--- config.mk ---
export PLATFORM = asap7
export DESIGN_NAME = mlp_result_tx
export DESIGN_NICKNAME = d
export VERILOG_FILES = /design/src/rtl/mlp_pkg.sv /design/src/rtl/mlp_tx_buffer.sv /design/src/rtl/mlp_result_tx.sv
export SDC_FILE = /design/constraint.sdc
export NUM_CORES = 2
export LEC_CHECK = 0
export ABC_CLOCK_PERIOD_IN_PS = 335
export BUFFER_PORTS_ARGS = -buffer_cell BUFx2_ASAP7_75t_R
export CAP_MARGIN = 20
export CORE_MARGIN = 0.75
export CORE_UTILIZATION = 30
export CORNER = BC
export DETAILED_ROUTE_END_ITERATION = 10
export MAX_ROUTING_LAYER = M5
export PLACE_DENSITY = 0.56
export SLEW_MARGIN = 20
export SYNTH_ARGS = -nofsm -noshare
export SYNTH_HDL_FRONTEND = slang
export SYNTH_SLANG_ARGS = --single-unit
--- constraint.sdc ---
# times in ps, capacitances in fF
create_clock -name clk -period 335 [get_ports clk]
set_input_delay 100.5 -clock clk [delete_from_list [all_inputs] [get_ports clk]]
set_output_delay 100.5 -clock clk [all_outputs]
set_load 10 [all_outputs]
--- src/rtl/mlp_pkg.sv ---
// mlp_pkg: shared sizes, matrix types and transmitter state encoding for the MLP result path.
package mlp_pkg;
    localparam int DEF_ROWS = 16;
    localparam int DEF_COLS = 16;
    localparam int DEF_DW = 16;
    localparam int DEF_OUT_W = 2 * DEF_DW;
    localparam int WORDS_PER_MAT = DEF_ROWS * DEF_COLS / 2;
    typedef logic [DEF_DW-1:0] elem_t;
    typedef elem_t [DEF_COLS-1:0] row_t;
    typedef row_t [DEF_ROWS-1:0] mat_t;
    typedef enum logic {COLLECT, SEND} tx_state_e;
endpackage

--- src/rtl/mlp_tx_buffer.sv ---
// mlp_tx_buffer: row-pair write port into a row-major element store, with a word-index read mux.
module mlp_tx_buffer import mlp_pkg::*; #(
    parameter int ROWS = DEF_ROWS,
    parameter int COLS = DEF_COLS,
    parameter int DW = DEF_DW,
    parameter int OUT_W = DEF_OUT_W,
    parameter int PW = 3,
    parameter int CW = 7
) (
    input  logic                   clk,
    input  logic                   wr_en,
    input  logic [PW-1:0]          wr_pair,
    input  logic [2*COLS*DW-1:0]   wr_data,
    input  logic [CW-1:0]          rd_idx,
    output logic [OUT_W-1:0]       rd_word
);
    localparam int EW = $clog2(ROWS * COLS);
    logic [DW-1:0] mem [ROWS*COLS];
    logic [EW-1:0] base;
    assign base = EW'(wr_pair) * EW'(2 * COLS);
    always_ff @(posedge clk) begin
        if (wr_en) begin
            for (int c = 0; c < COLS; c++) begin
                mem[base + EW'(c)] <= wr_data[c*DW +: DW];
                mem[base + EW'(COLS + c)] <= wr_data[(COLS+c)*DW +: DW];
            end
        end
    end
    // word k packs elements 2k (low half) and 2k+1 (high half)
    assign rd_word = {mem[{rd_idx, 1'b1}], mem[{rd_idx, 1'b0}]};
endmodule

--- src/rtl/mlp_result_tx.sv ---
// mlp_result_tx: collects row pairs of the result matrix and streams it as OUT_W-bit words.
// Optional MLP_TX_READY_EN adds result_ready_i backpressure on the output stream.
module mlp_result_tx import mlp_pkg::*; #(
    parameter int ROWS = DEF_ROWS,
    parameter int COLS = DEF_COLS,
    parameter int DW = DEF_DW,
    parameter int OUT_W = DEF_OUT_W,
    localparam int PW = (ROWS > 2) ? $clog2(ROWS / 2) : 1
) (
    input  logic                   clk,
    input  logic                   rst,
    input  logic                   pair_valid_i,
    input  logic [PW-1:0]          pair_idx_i,
    input  logic [2*COLS*DW-1:0]   pair_data_i,
`ifdef MLP_TX_READY_EN
    input  logic                   result_ready_i,
`endif
    output logic                   result_valid_o,
    output logic [OUT_W-1:0]       result_payload_o,
    output logic                   done_o,
    output logic                   busy_o,
    output logic                   wr_err_o
);
    localparam int HALF = ROWS / 2;
    localparam int WORDS = ROWS * COLS / 2;
    localparam int CW = $clog2(WORDS);
    tx_state_e state, state_next;
    logic [HALF-1:0] bitmap;
    logic [CW-1:0] cnt, rd_idx;
    logic [OUT_W-1:0] rd_word;
    logic done_q, ready, xfer, last, wr_en, in_range;
`ifdef MLP_TX_READY_EN
    assign ready = result_ready_i;
    assign done_o = done_q & result_ready_i;
`else
    assign ready = 1'b1;
    assign done_o = done_q;
`endif
    assign xfer = result_valid_o & ready;
    assign last = cnt == CW'(WORDS - 1);
    assign in_range = int'(pair_idx_i) < HALF;
    assign wr_en = pair_valid_i & in_range & (state == COLLECT);
    // read one word ahead so the payload register loads the next word on each transfer
    assign rd_idx = (state == SEND) ? cnt + 1'b1 : '0;
    mlp_tx_buffer #(
        .ROWS(ROWS), .COLS(COLS), .DW(DW), .OUT_W(OUT_W), .PW(PW), .CW(CW)
    ) u_buf (
        .clk(clk),
        .wr_en(wr_en),
        .wr_pair(pair_idx_i),
        .wr_data(pair_data_i),
        .rd_idx(rd_idx),
        .rd_word(rd_word)
    );
    always_comb begin
        state_next = state;
        if (state == COLLECT && &bitmap)
            state_next = SEND;
        else if (state == SEND && xfer && last)
            state_next = COLLECT;
    end
    always_ff @(posedge clk or posedge rst) begin
        if (rst)
            state <= COLLECT;
        else
            state <= state_next;
    end
    always_ff @(posedge clk or posedge rst) begin
        if (rst) begin
            bitmap <= '0;
            cnt <= '0;
            result_valid_o <= 1'b0;
            result_payload_o <= '0;
            done_q <= 1'b0;
            busy_o <= 1'b0;
            wr_err_o <= 1'b0;
        end else begin
            busy_o <= state_next == SEND;
            if (pair_valid_i && state == SEND)
                wr_err_o <= 1'b1;
            if (state == COLLECT && state_next == SEND) begin
                cnt <= '0;
                result_valid_o <= 1'b1;
                result_payload_o <= rd_word;
                done_q <= WORDS == 1;
            end else if (state == SEND && xfer) begin
                if (last) begin
                    bitmap <= '0;
                    cnt <= '0;
                    result_valid_o <= 1'b0;
                    result_payload_o <= '0;
                    done_q <= 1'b0;
                end else begin
                    cnt <= cnt + 1'b1;
                    result_payload_o <= rd_word;
                    done_q <= cnt + 1'b1 == CW'(WORDS - 1);
                end
            end
            if (wr_en)
                bitmap[pair_idx_i] <= 1'b1;
        end
    end
endmodule

==> run summary <==
Top FF cell, synth: DFFHQNx1
Synth top area share: 0.436
Pin slew with the least headroom to its limit: 239 ps
Failing checks: setup timing
Core area: 9110 um2
Post-synth ARST share: 0.0123
Via Count: 234333
Wirelength per Cell: 4.81 um
Internal: 84000 uW
Initial Utilization: 0.301
DR WL M4: 18.8 mm
Io pins: 554
First-pass GRT wire length: 153 mm
Largest net degree at the start of global routing: 56
DRT Pass-1 Iters: 6
PD cells: 41500 nW/um2
Seq pwr share: 0.327
Area post-placement: 2860 um2
DPL Wire Length: 88.8 mm
Switch share: 0.376
Outcome: finished with violations
M2 wire length: 42.2 mm
Clock Sinks: 4147
Area growth syn-to-layout: 18.2%
Design area: 3240 um2
#FFs+latches synth: 4147
Leading cell types by total area after synthesis: DFFHQNx1 44%, AO21x1 15%, NOR2x1 13%
Clk pwr share: 0.133
Switching power: 50700 uW
Root Buffer Master: BUFx24
Layer with the highest usage: M2
Clock skew: 16.0 ps
Clk buf depth: 4
RSZ-0062 raised after global routing: yes
DIE WIDTH: 97.1 um
Hold crit path type: in -> reg
Final setup vio count: 501
Final count of pins violating max slew: 0
M3 WL: 56.6 mm
Die height: 97.1 um
Area leader, netlist: DFFHQNx1
Required time of the critical path: 446 ps
Grt M3 use: 0.286
RePlAce Congestion: 0.760
DR vias/cell: 9.32
Critical Path AT: 498 ps
Post-layout min period: 387 ps
I/O Buffers: 553
Final hold vios: 0
CP Launch Type: flip-flop
Hold slack final: 30.2 ps
Crit path max fanout: 23
Peak supply drop: 13000 uV
Layout cell share with drive strength beyond 1: 0.285
Diodes inserted: 0
Critical path class: reg -> reg
Post-synth cell types: 43
NumNets Final: 24243
M2 Track Usage GR: 0.328
FMAX: 2580 MHz
Combinational Power Share: 0.540
Final ANT Viol Nets: 0
Sequential-to-total area share from yosys stat: 0.443
Worst setup EP type: flip-flop
Max Cap Viol: 0
Final WL: 121 mm
Gr ovfl total: 0
Die Footprint: 9430 um2
H-tree levels: 4
CTS tree: done
Worst-path clk slew: 20 ps
Syn. warnings: 1
Leakage: 2.10 uW
Vias in the first global route: 181081
Synth Instances: 20797
Starting DRT DRC Count: 6729
Fin crit share: 1.16
M4 usage: 0.0601
Fill count: 41543
Clock Latency Late Sink: 136 ps
Mapped Avg Cell Area: 0.132 um2
CTS buffer count: 217
GRT Total Usage: 0.186
Placement Setup Slack: -61.7 ps
TNS Setup: -3668 ps
Worst slew margin relative to its limit: 0.254
DR DRC count: 0
Row count: 353
Mapped cell area: 2740 um2
Fin worst setup slack: -52.2 ps
## synth_stat cells (79+ instances only)
| master | instances |
|---|---|
| AO21x1 | 4722 |
| DFFHQNx1 | 4096 |
| NOR2x1 | 4083 |
| BUFx2 | 2026 |
| OR3x1 | 1348 |
| AND3x1 | 778 |
| AND2x2 | 563 |
| AO221x1 | 379 |
| OA21x2 | 313 |
| AO32x1 | 274 |
| OR4x1 | 274 |
| OA211x2 | 269 |
| AOI211x1 | 203 |
| AND4x1 | 202 |
| INVx1 | 189 |
| NAND2x1 | 183 |
| OAI21x1 | 151 |
| AO22x1 | 133 |
| OR2x2 | 106 |
| AO33x2 | 103 |
| AOI21x1 | 79 |
## flip-flops by register name (all words and copies together), names as in the netlist
register,cells
done_o,1
busy_o,1
bitmap,8
wr_err_o,1
result_valid_o,1
u_buf.mem,4096
result_payload_o,32
cnt,7
## kinds of logic after synthesis
| family | after synthesis | share of synthesized area |
|---|---|---|
| DFF | 4147 | 0.443 |
| buffers and inverters | 2238 | 0.0576 |
| xor gates and xnor gates | 6 | 0.000351 |
| and+or+nand+nor | 7590 | 0.246 |
| other | 1 | 0.0000160 |
| AOI/OAI and AO/OA | 6815 | 0.253 |
## placed cells by master, fill, tap and decap left out, types with 345 or more instances in the layout
| master | instances |
|---|---|
| AO21x1 | 4716 |
| DFFHQNx1 | 4096 |
| NOR2x1 | 4018 |
| BUFx2 | 2450 |
| OR3x1 | 1309 |
| BUFx3 | 1117 |
| AND3x1 | 759 |
| BUFx6f | 727 |
| AND2x2 | 551 |
| AO221x1 | 345 |
## metrics by stage
stage	total power, uW	std cells	utilization
after floorplan	91300	20847	-
after global placement	110000	22248	0.314
after detailed placement	110000	22248	0.314
after CTS	131000	24698	0.347
after global routing	136000	25140	0.356
final	135000	25140	0.356
## critical path, cell delays in order, from the launching register on
cell,delay [ps]
DFFASRHQNx1,51
XOR2x2,30
BUFx3,19
BUFx3,18
BUFx6f,20
BUFx6f,33
AND2x2,20
OR3x1,21
OA211x2,30
AOI211x1,30
OA31x2,28
AO32x1,18
AO222x2,18
## power groups by stage
stage | registers (uW) | logic, uW | clock network, uW
6_report | 44100 | 72700 | 17900
5_1_grt | 44500 | 73600 | 18300
4_1_cts | 43900 | 69100 | 17800
3_5_place_dp | 44500 | 65000 | 0
3_3_place_gp | 44500 | 65100 | 0
2_1_floorplan | 43700 | 47600 | 0
## per-layer routing
| layer | vias to the layer above | part of all wire |
|---|---|---|
| M1 | 78595 | - |
| M2 | 133637 | 0.35 |
| M3 | 20433 | 0.47 |
| M4 | 1668 | 0.16 |
| M5 | 0 | 0.028 |
| M6 | 0 | 0 |
| M7 | - | 0 |
## worst paths after layout
kind | slack [ps] | to | cells past startpoint | start
worst max-delay path | -52 | result_payload_o[14]$_DFFE_PP0P_ | 12 | cnt[1]$_DFFE_PP0P_
min in group asynchronous | 50 | result_payload_o[27]$_DFFE_PP0P_ | 6 | rst
worst min register to register | 45 | u_buf.mem[28][14]$_DFFE_PP_ | 2 | u_buf.mem[28][14]$_DFFE_PP_
worst max register to register | -52 | result_payload_o[14]$_DFFE_PP0P_ | 12 | cnt[1]$_DFFE_PP0P_
max in group asynchronous | 225 | result_payload_o[30]$_DFFE_PP0P_ | 6 | rst
worst min-delay path | 30 | u_buf.mem[176][7]$_DFFE_PP_ | 4 | pair_data_i[263]
## cell type report
class | instances | area [um2] | area share
Timing Repair Buffer | 4707 | 478 | 0.147
Clock inverter | 42 | 5.16 | 0.00159
Multi-Input combinational cell | 14411 | 1380 | 0.425
Inverter | 190 | 9.07 | 0.00280
Tie cell | 51 | 2.23 | 0.000688
Tap cell | 1238 | 36.1 | 0.0111
Sequential cell | 4147 | 1210 | 0.374
Clock buffer | 354 | 119 | 0.0368
## repair_timing
item | CTS | global route
pin swaps | 84 | 179
setup buffers | 128 | 372
hold buffers | 1907 | 0
resized for setup | 530 | 681
cloned | 20 | 97
hold endpoints to repair | 4133 | 0
setup endpoints to repair | 91 | 1288
(Power assumes the default switching activity.)
